File: config.mk
export PLATFORM = asap7
export DESIGN_NAME = slice_pack_sequencer
export DESIGN_NICKNAME = d
export VERILOG_FILES = /design/src/rtl/slice_pack_sequencer.sv
export SDC_FILE = /design/constraint.sdc
export NUM_CORES = 1
export LEC_CHECK = 0
export BUFFER_PORTS_ARGS = -buffer_cell BUFx2_ASAP7_75t_R
export CORE_UTILIZATION = 25
export CORNER = TC
export CTS_CLUSTER_DIAMETER = 30
export DETAILED_ROUTE_END_ITERATION = 7
export PLACE_DENSITY = 0.53
export SETUP_SLACK_MARGIN = 15.0
export SLEW_MARGIN = 10
export SYNTH_ARGS = -nofsm -noshare
export SYNTH_HDL_FRONTEND = slang
export SYNTH_SLANG_ARGS = --single-unit
File: constraint.sdc
# times in ps, capacitances in fF
create_clock -name CLK -period 325 [get_ports CLK]
set_input_delay 16.25 -clock CLK [delete_from_list [all_inputs] [get_ports CLK]]
set_output_delay 16.25 -clock CLK [all_outputs]
set_load 0.5 [all_outputs]
File: src/rtl/slice_pack_sequencer.sv
// -----------------------------------------------------------------------------
// slice_pack_sequencer
//
// Purpose:
//   Assembles a WORD_W-bit word from a stream of FIELD_W-bit fields, each
//   written at a runtime bit offset into an accumulator pre-filled with FILL.
//   When the field flagged last is accepted, the assembled word, the number
//   of fields written and an overlap flag are latched and offered on a
//   valid/ready output. The block accepts no new fields until that word is
//   taken.
//
// Ports:
//   CLK          in   1        clock, rising edge
//   ASYNCRESET   in   1        asynchronous active-high reset
//   in_valid     in   1        field offered
//   in_ready     out  1        field accepted this cycle (ACCUM state)
//   in_field     in   FIELD_W  field data
//   in_off       in   OFF_W    LSB position of the field in the word
//   in_last      in   1        field closes the current word
//   out_valid    out  1        assembled word available (EMIT state)
//   out_ready    in   1        sink accepts word
//   out_word     out  WORD_W   assembled word
//   out_count    out  CNT_W    fields written (saturating)
//   out_overlap  out  1        a written bit was overwritten by a later field
// -----------------------------------------------------------------------------
module slice_pack_sequencer #(
  parameter int WORD_W  = 12,
  parameter int FIELD_W = 6,
  parameter int OFF_W   = 2,
  parameter int CNT_W   = 4,
  parameter bit FILL    = 1'b1
) (
  input  logic               CLK,
  input  logic               ASYNCRESET,
  input  logic               in_valid,
  output logic               in_ready,
  input  logic [FIELD_W-1:0] in_field,
  input  logic [OFF_W-1:0]   in_off,
  input  logic               in_last,
  output logic               out_valid,
  input  logic               out_ready,
  output logic [WORD_W-1:0]  out_word,
  output logic [CNT_W-1:0]   out_count,
  output logic               out_overlap
);

  // Every offset must leave the whole field inside the word.
  generate
    if (((1 << OFF_W) - 1) + FIELD_W > WORD_W) begin : g_illegal
      $error("slice_pack_sequencer: max offset + FIELD_W exceeds WORD_W");
    end
  endgenerate

  localparam logic [WORD_W-1:0] FILL_WORD = {WORD_W{FILL}};
  localparam logic [CNT_W-1:0]  CNT_MAX   = {CNT_W{1'b1}};

  typedef enum logic [0:0] {ACCUM, EMIT} state_t;

  state_t              state_q, state_d;
  logic [WORD_W-1:0]   acc_q, acc_d;
  logic [WORD_W-1:0]   mask_q, mask_d;
  logic [CNT_W-1:0]    count_q, count_d;
  logic                ovl_q, ovl_d;
  logic [WORD_W-1:0]   out_word_q, out_word_d;
  logic [CNT_W-1:0]    out_count_q, out_count_d;
  logic                out_ovl_q, out_ovl_d;

  logic [WORD_W-1:0]   field_mask;
  logic [WORD_W-1:0]   field_data;
  logic [WORD_W-1:0]   acc_merge;
  logic [CNT_W-1:0]    count_inc;
  logic                accept;

  // Field footprint and data, zero-extended to word width before shifting.
  assign field_mask = WORD_W'({FIELD_W{1'b1}}) << in_off;
  assign field_data = WORD_W'(in_field) << in_off;

  // Bits inside the footprint take the new field; the rest keep their value.
  genvar gi;
  generate
    for (gi = 0; gi < WORD_W; gi++) begin : g_merge
      assign acc_merge[gi] = field_mask[gi] ? field_data[gi] : acc_q[gi];
    end
  endgenerate

  assign count_inc = (count_q == CNT_MAX) ? CNT_MAX : count_q + 1'b1;

  // in_ready is forced low for as long as reset is held, not just after it.
  assign in_ready  = (state_q == ACCUM) && !ASYNCRESET;
  assign out_valid = (state_q == EMIT);
  assign accept    = in_valid && in_ready;

  assign out_word    = out_word_q;
  assign out_count   = out_count_q;
  assign out_overlap = out_ovl_q;

  always_comb begin
    state_d     = state_q;
    acc_d       = acc_q;
    mask_d      = mask_q;
    count_d     = count_q;
    ovl_d       = ovl_q;
    out_word_d  = out_word_q;
    out_count_d = out_count_q;
    out_ovl_d   = out_ovl_q;

    case (state_q)
      ACCUM: begin
        if (accept) begin
          acc_d   = acc_merge;
          mask_d  = mask_q | field_mask;
          count_d = count_inc;
          ovl_d   = ovl_q | (|(mask_q & field_mask));
          if (in_last) begin
            // Latch the post-update values so the emitted word includes
            // the closing field.
            state_d     = EMIT;
            out_word_d  = acc_merge;
            out_count_d = count_inc;
            out_ovl_d   = ovl_q | (|(mask_q & field_mask));
          end
        end
      end
      EMIT: begin
        if (out_ready) begin
          state_d = ACCUM;
          acc_d   = FILL_WORD;
          mask_d  = '0;
          count_d = '0;
          ovl_d   = 1'b0;
        end
      end
      default: state_d = ACCUM;
    endcase
  end

  always_ff @(posedge CLK or posedge ASYNCRESET) begin
    if (ASYNCRESET) begin
      state_q     <= ACCUM;
      acc_q       <= FILL_WORD;
      mask_q      <= '0;
      count_q     <= '0;
      ovl_q       <= 1'b0;
      out_word_q  <= FILL_WORD;
      out_count_q <= '0;
      out_ovl_q   <= 1'b0;
    end else begin
      state_q     <= state_d;
      acc_q       <= acc_d;
      mask_q      <= mask_d;
      count_q     <= count_d;
      ovl_q       <= ovl_d;
      out_word_q  <= out_word_d;
      out_count_q <= out_count_d;
      out_ovl_q   <= out_ovl_d;
    end
  end

endmodule

==> results of run 1 <==
## metrics by stage
| stage | power (mW) | hold WS (ps) | setup slack [ps] | instance area, um2 | std cells |
|---|---|---|---|---|---|
| global route | 0.362 | 1.44 | 42.7 | 34.0 | 341 |
| floorplan | 0.245 | 12.8 | 84.6 | 29.3 | 228 |
| global placement | 0.269 | 32.8 | 54.2 | 32.7 | 326 |
| finish | 0.346 | 2.46 | 55.4 | 34.0 | 341 |
| detailed placement | 0.269 | 33.3 | 53.4 | 32.7 | 326 |
| CTS | 0.350 | 1.24 | 52.7 | 34.0 | 341 |
## worst reg2reg max path: stages (launching register included)
cell	delay, ps
DFFASRHQNx1_ASAP7_75t_R	91
INVx5_ASAP7_75t_R	17
OR4x1_ASAP7_75t_R	78
OR3x1_ASAP7_75t_R	55
OAI21x1_ASAP7_75t_R	10
## area by class of cell
type / instances / area share, %
flip-flops and latches: 35 / 39.0
inverters: 32 / 4.33
tie cells: 35 / 4.50
well taps: 76 / 6.52
multi-input cells: 114 / 34.4
clock buffers: 8 / 2.31
repair buffers: 41 / 8.92
## per-layer routing
| metal | routed length (um) | GRT usage (%) | share of wire (%) |
|---|---|---|---|
| M5 | 20 | 1.46 | 3.7 |
| M7 | 0 | 0 | 0 |
| M2 | 235 | 10.5 | 43 |
| M4 | 35 | 1.69 | 6.4 |
| M6 | 0 | 0 | 0 |
| M3 | 253 | 8.65 | 46 |
## kinds of logic (layout without fill, tap and decap cells)
group	Yosys count	after routing	share of synthesized area, %
AO/OA/AOI/OAI	63	63	25.1
XOR/XNOR	1	1	0.577
buffers and inverters	44	81	10.0
flip-flops	35	35	47.7
other	1	35	0.157
AND/OR/NAND/NOR	50	50	16.4
## worst min-delay path by stage
stage           startpoint   endpoint  slack [ps]  cells after the start
2_1_floorplan    out_ready  out_valid          13                      1
3_3_place_gp    ASYNCRESET  out_valid          33                      2
3_5_place_dp    ASYNCRESET  out_valid          33                      2
4_1_cts        in_field[0]   acc_q[0]           1                      4
5_1_grt          out_ready  out_valid           1                      4
6_report       in_field[0]   acc_q[0]           2                      4
## where the power goes
group          leakage, nW  switching (mW)  total [mW]  internal [mW]
logic                 14.9          0.0459       0.102         0.0559
clock network        0.887          0.0417      0.0809         0.0391
registers             6.32          0.0189       0.164          0.145
## flip-flops by register name (all words and copies together), names as in the netlist
register and cells:
out_word 10, count_q 4, out_valid 1, out_overlap 1, out_count 4, ovl_q 1, acc_q 7, mask_q 7
## Yosys cell counts, types with 2 or more instances
library cell and count:
AND2x2_ASAP7_75t_R 12, AND3x1_ASAP7_75t_R 4, AND4x2_ASAP7_75t_R 2, AO21x1_ASAP7_75t_R 15
AOI211x1_ASAP7_75t_R 3, AOI21x1_ASAP7_75t_R 10, AOI22x1_ASAP7_75t_R 2, BUFx2_ASAP7_75t_R 4
BUFx3_ASAP7_75t_R 4, BUFx6f_ASAP7_75t_R 2, DFFASRHQNx1_ASAP7_75t_R 35, INVx1_ASAP7_75t_R 30
NAND2x1_ASAP7_75t_R 10, NOR2x1_ASAP7_75t_R 5, OA211x2_ASAP7_75t_R 9, OA21x2_ASAP7_75t_R 12
OAI21x1_ASAP7_75t_R 10, OR2x2_ASAP7_75t_R 2, OR3x1_ASAP7_75t_R 10, OR4x1_ASAP7_75t_R 3
## what timing repair did
item,4_1_cts,5_1_grt
resized for setup,0,0
hold endpoints to repair,12,0
hold buffers,7,0
==> impl_results.md, run 1 <==
- Share of the cycle needed by the critical path after routing: 83.0%
- Count of input and output buffers: 31
- WP data required: around 360 ps
- Rows: 38
- Vias in the first global route: approximately 1900
- Critical Path Start: out_valid
- Final max-slew violation count: 0
- Worst-path fanout max: 15
- TritonCTS Sinks: 35
- Latest clock arrival within the worst-skew pair: around 51 ps
- Launch instance of the worst register-to-register path: out_valid
- Area taken by multi-input logic gates: approximately 12 um2
- Initial standard-cell utilization of the core: 25.9%
- Final HPWL from detailed placement: ~400 um
- Critical path's largest stage delay: 91 ps
- Worst hold path class: input port to flop
- CTS buffer count: 5
- # fillers: between 500 and 600
- Result of the run: complete, no violations
- Reg-to-Reg End: out_word[3]
- Area fraction of the dominant cell type after synthesis: a little under half
- Post-DR wirelength/cell: 1.60 um
- P_leak: roughly 22 nW
- Total Routing Usage GR: about 4.5%
- Width of the die: approximately 13 um
- Maximum number of pins on one net before global-route repair: 29
- Wire length of the first global-routing pass: a little over 900 um
- Path type of the worst setup path: flop to flop
- DRT antenna net count: 0
- Clock buffer depth: 2
- Die height: roughly 13 um
- Clk slew on worst S/H paths: 31 ps
- Worst ir drop on vdd: about 3100 uV
- DRC violation count after routing: 0
- Mean instance size in the synthesized netlist: about 0.14 um2
- Setup Viol. Count Final: 0
- Post-Route Skew: between 3 and 4 ps
- Number of primary I/O pins: 32
- Cell breakdown of the critical path: INVx5 -> OR4x1 -> OR3x1 -> OAI21x1
- Vias post-DR: 1910
- Commonest cells after routing, fill and taps aside: BUFx2_ASAP7_75t_R (44), DFFASRHQNx1_ASAP7_75t_R (35), TIEHIx1_ASAP7_75t_R (35), INVx1_ASAP7_75t_R (30), AO21x1_ASAP7_75t_R (15)
- Die Footprint: around 160 um2
- Post-synthesis cell type count: 30
- Measured slew at the worst slew-check pin: roughly 120 ps
- Unrepaired setup endpoints after global routing: no
- Library cell occupying the most area in the post-synthesis netlist: DFFASRHQNx1_ASAP7_75t_R
- Most common cell after layout, fill and taps aside: BUFx2_ASAP7_75t_R
- Most area-consuming cells after synthesis: DFFASRHQNx1_ASAP7_75t_R (48%), AO21x1_ASAP7_75t_R (4.7%), INVx1_ASAP7_75t_R (4.7%), OA21x2_ASAP7_75t_R (4.4%), AOI21x1_ASAP7_75t_R (4.2%)
- Antenna cell count: 0
- Synth Instances: 194
- Standard cell with the maximum stage delay on the critical path: DFFASRHQNx1_ASAP7_75t_R
- Number of DRC markers in iteration 0: 36
- Max_slew headroom: 61.2%
- Final total negative setup slack: 0 ps
- Last weighted congestion value of the routability-driven placer: around 0.52
- Asr flop ratio synth: between 90% and 100%
- Routed Wire Length: 546 um
- Maximum operating frequency: 3710 MHz
- Destination of the critical timing path: out_word[3]
- Drt via density: approximately 5.6
- Min Tclk post-route: ~270 ps
- Ratio of total power to cell area: between 10000 and 15000 nW/um2
- Post-Synthesis Cell Area: 27.8 um2
- Synthesis warning total: 1
- Max-cap viol count: 0
- Post-CTS setup repair buffer count: 0
- Sequential share of the synthesized area: between 40% and 50%
- Post-layout net count: 277
- Area taken by flip-flops and latches: between 10 and 15 um2
- Overflow left after global routing: 0
- Drt first pass iters: 3
- Core Region: between 100 and 150 um2
- Logic depth of the worst setup path including buffers: 4
- Worst-case register-to-register setup slack: between 50 and 60 ps
- Synthesized flop and latch total: 35
- Max H-tree Level: 2
- CP delay by family, top: simple AND/OR/NAND/NOR gates
- Startpoint type of the worst setup path: flop
- Final number of hold-violating endpoints: 0
- WP buf/inv: 1
- Final Util: between 30% and 40%
- Master cell of the clock root buffer: BUFx2_ASAP7_75t_R
- Post-synth top flop: DFFASRHQNx1_ASAP7_75t_R
- Clock tree from TritonCTS: built
- Growth of design area from synthesis to finish: 22.3%
- Data arrival time at the worst-slack endpoint: between 300 and 400 ps
- Reg2reg path depth: 4
- Sort of element at the end of the critical path: flop
- Fraction of final layout cells with drive strength greater than 1: around 34%
Note: power is estimated with default switching activity, not from simulation.
==> run 2, diff against run 1 <==
--- a/config.mk
+++ b/config.mk
@@ -10,7 +10,7 @@
 export CORNER = TC
 export CTS_CLUSTER_DIAMETER = 30
 export DETAILED_ROUTE_END_ITERATION = 7
-export PLACE_DENSITY = 0.53
+export PLACE_DENSITY = 0.55
 export SETUP_SLACK_MARGIN = 15.0
 export SLEW_MARGIN = 10
 export SYNTH_ARGS = -nofsm -noshare
==> constraint.sdc (replaced) <==
# times in ps, capacitances in fF
create_clock -name CLK -period 240 [get_ports CLK]
set_input_delay 12 -clock CLK [delete_from_list [all_inputs] [get_ports CLK]]
set_output_delay 12 -clock CLK [all_outputs]
set_load 0.5 [all_outputs]
==> impl_results.md, run 2 (synthesized netlist as in run 1, its figures left out) <==
- Result of the run: complete, no violations
- Post-Route Skew: 5.70 ps
- Share of the cycle needed by the critical path after routing: between 90 and 100%
- Worst-path fanout max: 10
- Worst hold path class: input port to flop
- Master cell of the clock root buffer: BUFx2_ASAP7_75t_R
- Final number of hold-violating endpoints: 0
- Clk slew on worst S/H paths: between 30 and 40 ps
- P_leak: between 20 and 25 nW
- WP data required: approximately 280 ps
- Commonest cells after routing, fill and taps aside: BUFx2_ASAP7_75t_R (48), DFFASRHQNx1_ASAP7_75t_R (35), TIEHIx1_ASAP7_75t_R (35), INVx1_ASAP7_75t_R (30), AO21x1_ASAP7_75t_R (15)
- Core Region: 107 um2
- Number of primary I/O pins: 32
- Number of DRC markers in iteration 0: 21
- Max-cap viol count: 0
- Path type of the worst setup path: flop to flop
- Clock tree from TritonCTS: built
- Startpoint type of the worst setup path: flop
- Routed Wire Length: ~580 um
- CP delay by family, top: simple AND/OR/NAND/NOR gates
- DRT antenna net count: 0
- Clock buffer depth: 2
- Post-DR wirelength/cell: between 1.5 and 2 um
- Die Footprint: around 160 um2
- Post-route standard cell area excluding fillers: 35.7 um2
- Growth of design area from synthesis to finish: 28.4%
- # fillers: around 540
- Vias post-DR: 2039
- Final HPWL from detailed placement: approximately 430 um
- Final max-slew violation count: 0
- Measured slew at the worst slew-check pin: 108 ps
- Overflow left after global routing: 0
- Placement-stage cell area: approximately 34 um2
- Antenna cell count: 0
- Width of the die: ~13 um
- Launch instance of the worst register-to-register path: out_valid
- Critical Path Start: out_valid
- Critical path's largest stage delay: 85 ps
- Worst Setup Slack post-DPL: around 16 ps
- Setup Viol. Count Final: 0
- Ratio of total power to cell area: approximately 13000 nW/um2
- Maximum number of pins on one net before global-route repair: 30
- Unrepaired setup endpoints after global routing: yes
- Count of input and output buffers: 31
- Wire length of the first global-routing pass: 952 um
- Rows: 38
- Standard cell with the maximum stage delay on the critical path: DFFASRHQNx1_ASAP7_75t_R
- Post-layout net count: around 300
- DRC violation count after routing: 0
- Final total negative setup slack: 0 ps
- Worst ir drop on vdd: between 3000 and 4000 uV
- CTS buffer count: 5
- WP buf/inv: 0
- Cell breakdown of the critical path: AND3x1 -> AND2x2 -> OA21x2
- Sort of element at the end of the critical path: flop
- Drt via density: ~5.7
- Latest clock arrival within the worst-skew pair: roughly 54 ps
- Fraction of final layout cells with drive strength greater than 1: a little under 40%
- Data arrival time at the worst-slack endpoint: about 260 ps
- Max reg flops: 10
- TritonCTS Sinks: 35
- Placed cell count: between 300 and 400
- Critical hold path startpoint: ASYNCRESET
- Maximum operating frequency: 4460 MHz
- Max_slew headroom: roughly two thirds
- Non-Filler Instances: approximately 360
- Die height: between 10 and 15 um
- Most common cell after layout, fill and taps aside: BUFx2_ASAP7_75t_R
- Total Routing Usage GR: ~4.7%
- Worst-case setup margin in the final layout: between 15 and 20 ps
- Last weighted congestion value of the routability-driven placer: 0.521
- Drt first pass iters: 3
- Initial standard-cell utilization of the core: 25.9%
- Max H-tree Level: 2
- Vias in the first global route: ~1900
- Min Tclk post-route: ~220 ps
- Final Util: 33.2%
## run 2: timing repair
| item | CTS | global route |
|---|---|---|
| setup buffers | 4 | 0 |
| cloned | 0 | 0 |
| hold endpoints to repair | 17 | 0 |
| resized for setup | 0 | 3 |
| hold buffers | 13 | 0 |
| pin swaps | 1 | 1 |
| setup endpoints to repair | 2 | 19 |
## run 2: final timing paths
path	cells after the start	to	slack [ps]
worst max-delay path	3	mask_q[0]	16
worst min-delay path	4	mask_q[6]	3
worst max register to register	3	mask_q[0]	16
worst min register to register	1	out_word[3]	54
max in group asynchronous	5	out_word[3]	134
min in group asynchronous	5	out_count[2]	16
## run 2: report_power, final
group | internal (mW) | switching, mW | leakage, nW
Clock | 0.0430 | 0.0646 | 0.853
Combinational | 0.0856 | 0.0720 | 17.7
Sequential | 0.196 | 0.0191 | 6.32
## run 2: layout make-up
class | count | area, um2 | area share (%)
Tap cell | 76 | 2.22 | 6.21
Multi-Input combinational cell | 114 | 11.8 | 33.1
Clock inverter | 2 | 0.175 | 0.490
Tie cell | 35 | 1.53 | 4.29
Inverter | 32 | 1.47 | 4.12
Sequential cell | 35 | 13.3 | 37.2
Clock buffer | 6 | 0.569 | 1.59
Timing Repair Buffer | 59 | 4.65 | 13.0
## run 2: layer usage
layer,up-vias,routed length (um),track usage (%)
M5,0,19,1.56
M2,1152,236,10.6
M7,-,0,0
M1,782,-,-
M4,21,35,1.59
M3,84,284,9.35
M6,0,0,0
## run 2: worst register-to-register path: cells and delay by family (launching register included)
| family | cells | stage delay (ps) |
|---|---|---|
| flip-flops | 1 | 85 |
| AND/OR/NAND/NOR | 2 | 104 |
| AO/OA/AOI/OAI | 1 | 22 |
## run 2: through the flow
step | power, mW | hold slack [ps]
2_1_floorplan | 0.332 | 8.58
3_3_place_gp | 0.372 | 26.7
3_5_place_dp | 0.373 | 26.7
4_1_cts | 0.485 | 0.638
5_1_grt | 0.501 | 2.03
6_report | 0.480 | 2.66
==> run 3, diff against run 2 <==
--- a/config.mk
+++ b/config.mk
@@ -5,6 +5,7 @@
 export SDC_FILE = /design/constraint.sdc
 export NUM_CORES = 1
 export LEC_CHECK = 0
+export ABC_AREA = 1
 export BUFFER_PORTS_ARGS = -buffer_cell BUFx2_ASAP7_75t_R
 export CORE_UTILIZATION = 25
 export CORNER = TC
==> impl_results.md, run 3 <==
- Sort of element at the end of the critical path: flop
- Most common cell after layout, fill and taps aside: BUFx2_ASAP7_75t_R
- Total Routing Usage GR: between 4 and 5%
- Growth of design area from synthesis to finish: 27.3%
- Number of primary I/O pins: 32
- Synthesized flop and latch total: 35
- Asr flop ratio synth: 100%
- Startpoint type of the worst setup path: flop
- Count of input and output buffers: 31
- Final total negative setup slack: 0 ps
- Non-Filler Instances: roughly 360
- Antenna cell count: 0
- Mean instance size in the synthesized netlist: 0.143 um2
- Post-synthesis cell type count: 29
- Vias post-DR: ~1900
- Setup Viol. Count Final: 0
- Die height: ~13 um
- Overflow left after global routing: 0
- Final Util: roughly a third
- Ratio of total power to cell area: 14800 nW/um2
- Fraction of final layout cells with drive strength greater than 1: 28.5%
- CTS buffer count: 5
- Routed Wire Length: ~540 um
- Clk slew on worst S/H paths: slightly below 20 ps
- Commonest cells in the synthesized netlist: DFFASRHQNx1_ASAP7_75t_R (35), INVx1_ASAP7_75t_R (33), NAND2x1_ASAP7_75t_R (26), AOI21x1_ASAP7_75t_R (19), OAI21x1_ASAP7_75t_R (19)
- TritonCTS Sinks: 35
- Area fraction of the dominant cell type after synthesis: a little under half
- Post-synth top flop: DFFASRHQNx1_ASAP7_75t_R
- WP data required: roughly 280 ps
- Worst hold path class: input port to async pin
- Latest clock arrival within the worst-skew pair: roughly 55 ps
- Data arrival time at the worst-slack endpoint: about 260 ps
- Max reg flops: 10
- Max_slew headroom: a little under 60%
- Post-Route Skew: 3.76 ps
- Unrepaired setup endpoints after global routing: yes
- Worst-path fanout max: 7
- Max H-tree Level: 2
- Initial standard-cell utilization of the core: 25.5%
- Rows: 39
- Clock tree from TritonCTS: built
- Worst ir drop on vdd: around 3600 uV
- Post-DR wirelength/cell: around 1.5 um
- # fillers: around 560
- Clock buffer depth: 2
- Width of the die: between 10 and 15 um
- Final number of hold-violating endpoints: 0
- WP buf/inv: 2
- Vias in the first global route: 1993
- Reg-to-Reg End: acc_q[2]
- Sequential share of the synthesized area: between 40% and 50%
- Master cell of the clock root buffer: BUFx4_ASAP7_75t_R
- Path type of the worst setup path: flop to flop
- Die Footprint: 161 um2
- Last weighted congestion value of the routability-driven placer: ~0.53
- Most area-consuming cells after synthesis: DFFASRHQNx1_ASAP7_75t_R (46%), NAND2x1_ASAP7_75t_R (8.0%), AOI21x1_ASAP7_75t_R (7.8%), OAI21x1_ASAP7_75t_R (7.8%), NOR2x1_ASAP7_75t_R (5.5%)
- Standard cell with the maximum stage delay on the critical path: DFFASRHQNx1_ASAP7_75t_R
- Worst-case register-to-register setup slack: between 10 and 15 ps
- Maximum operating frequency: approximately 4400 MHz
- Result of the run: complete, no violations
- Final HPWL from detailed placement: around 400 um
- DRT antenna net count: 0
- Synthesis warning total: 1
- Most frequent cell after synthesis: DFFASRHQNx1_ASAP7_75t_R
- Drt via density: 5.34
- Critical path's largest stage delay: 79 ps
- Post-Synthesis Cell Area: ~29 um2
- Drt first pass iters: 2
- Post-layout net count: between 200 and 300
- Reg2reg path depth: 6
- Min Tclk post-route: about 230 ps
- Final max-slew violation count: 0
- DRC violation count after routing: 0
- Placed cell count: about 340
- Core Region: 112 um2
- Maximum number of pins on one net before global-route repair: 36
- Share of the cycle needed by the critical path after routing: between 90% and 100%
- Max-cap viol count: 0
- CP delay by family, top: flip-flops
- Wire length of the first global-routing pass: ~930 um
- Cell breakdown of the critical path: BUFx3 -> NOR2x2 -> INVx2 -> NAND2x2 -> NOR2x1 -> AOI21x1
- Measured slew at the worst slew-check pin: 134 ps
- Synth Instances: 200
- Library cell occupying the most area in the post-synthesis netlist: DFFASRHQNx1_ASAP7_75t_R
- Launch instance of the worst register-to-register path: out_valid
- Commonest cells after routing, fill and taps aside: BUFx2_ASAP7_75t_R (37), DFFASRHQNx1_ASAP7_75t_R (35), TIEHIx1_ASAP7_75t_R (35), INVx1_ASAP7_75t_R (32), NAND2x1_ASAP7_75t_R (26)
- Number of DRC markers in iteration 0: 65
- P_leak: approximately 24 nW
-- run 3: changes by cell type in the layout (fill, tap and decap cells not counted), moves of 3 or more --
| cell | delta |
|---|---|
| BUFx2_ASAP7_75t_R | -11 |
| AOI21x1_ASAP7_75t_R | +9 |
| OAI21x1_ASAP7_75t_R | +9 |
| NOR2x1_ASAP7_75t_R | +13 |
| AO21x1_ASAP7_75t_R | -9 |
| OR4x1_ASAP7_75t_R | -3 |
| OR3x1_ASAP7_75t_R | -9 |
| NAND2x1_ASAP7_75t_R | +17 |
| AND2x2_ASAP7_75t_R | -5 |
| OA21x2_ASAP7_75t_R | -7 |
| AOI211x1_ASAP7_75t_R | -3 |
| BUFx4_ASAP7_75t_R | +5 |
| OA211x2_ASAP7_75t_R | -9 |
-- run 3: worst register-to-register path, stage delays in order, from the launching register on --
cell and delay (ps):
DFFASRHQNx1_ASAP7_75t_R 79, BUFx3_ASAP7_75t_R 32, NOR2x2_ASAP7_75t_R 15, INVx2_ASAP7_75t_R 21, NAND2x2_ASAP7_75t_R 28, NOR2x1_ASAP7_75t_R 20
AOI21x1_ASAP7_75t_R 14
-- run 3: power breakdown --
part | switching (mW) | total [mW] | internal, mW
combinational | 0.0965 | 0.178 | 0.0812
sequential | 0.0251 | 0.234 | 0.209
clock | 0.0555 | 0.124 | 0.0690
total | 0.177 | 0.536 | 0.359
-- run 3: worst max path at each step --
stage / cells after the start / end / startpoint / slack, ps
global route: 6 / acc_q[2] / out_valid / 8
global placement: 6 / out_word[2] / out_valid / 16
floorplan: 7 / out_word[3] / out_valid / 13
finish: 6 / acc_q[2] / out_valid / 15
CTS: 5 / out_count[3] / out_valid / 15
detailed placement: 6 / out_word[2] / out_valid / 13
-- run 3: logic make-up (layout without fill, tap and decap cells) --
kind of cell	after synthesis	after routing	share of synthesized area, %
AO/OA/AOI/OAI	59	59	24.1
XOR/XNOR	1	1	0.562
buffers and inverters	45	95	9.50
flip-flops	35	35	46.5
other	1	35	0.153
AND/OR/NAND/NOR	59	59	19.2
-- run 3: repair_timing --
action,in CTS,in global routing
pin swaps,0,1
hold buffers,6,0
resized for setup,0,2
setup endpoints to repair,2,13
endpoints found under the hold margin,4,0
cloned,0,1
setup buffers,2,4
-- run 3: final cells by class --
type                            count  area, um2  area share, %
Tap cell                           78       2.27           6.26
Inverter                           35       1.63           4.49
Tie cell                           35       1.53           4.21
Sequential cell                    35       13.3           36.5
Clock buffer                        7      0.889           2.45
Timing Repair Buffer               53       4.21           11.6
Multi-Input combinational cell    119       12.5           34.5
-- run 3: metal layers --
| metal | vias to the layer above | track usage, % | routed length [um] |
|---|---|---|---|
| M2 | 1074 | 9.19 | 207 |
| M5 | 0 | 1.44 | 23 |
| M4 | 28 | 1.40 | 25 |
| M6 | 0 | 0 | 0 |
| M1 | 761 | - | - |
| M7 | - | 0 | 0 |
| M3 | 69 | 9.27 | 286 |
-- run 3: through the flow --
stage               setup WS, ps  hold slack, ps  power [mW]  area, um2
CTS                         15.0            2.22       0.540       35.9
detailed placement          12.6            49.2       0.413       34.4
global placement            15.9            46.8       0.412       34.4
finish                      14.9            1.13       0.536       36.3
global route                7.61            2.23       0.560       36.3
floorplan                   13.2            18.4       0.372       30.1
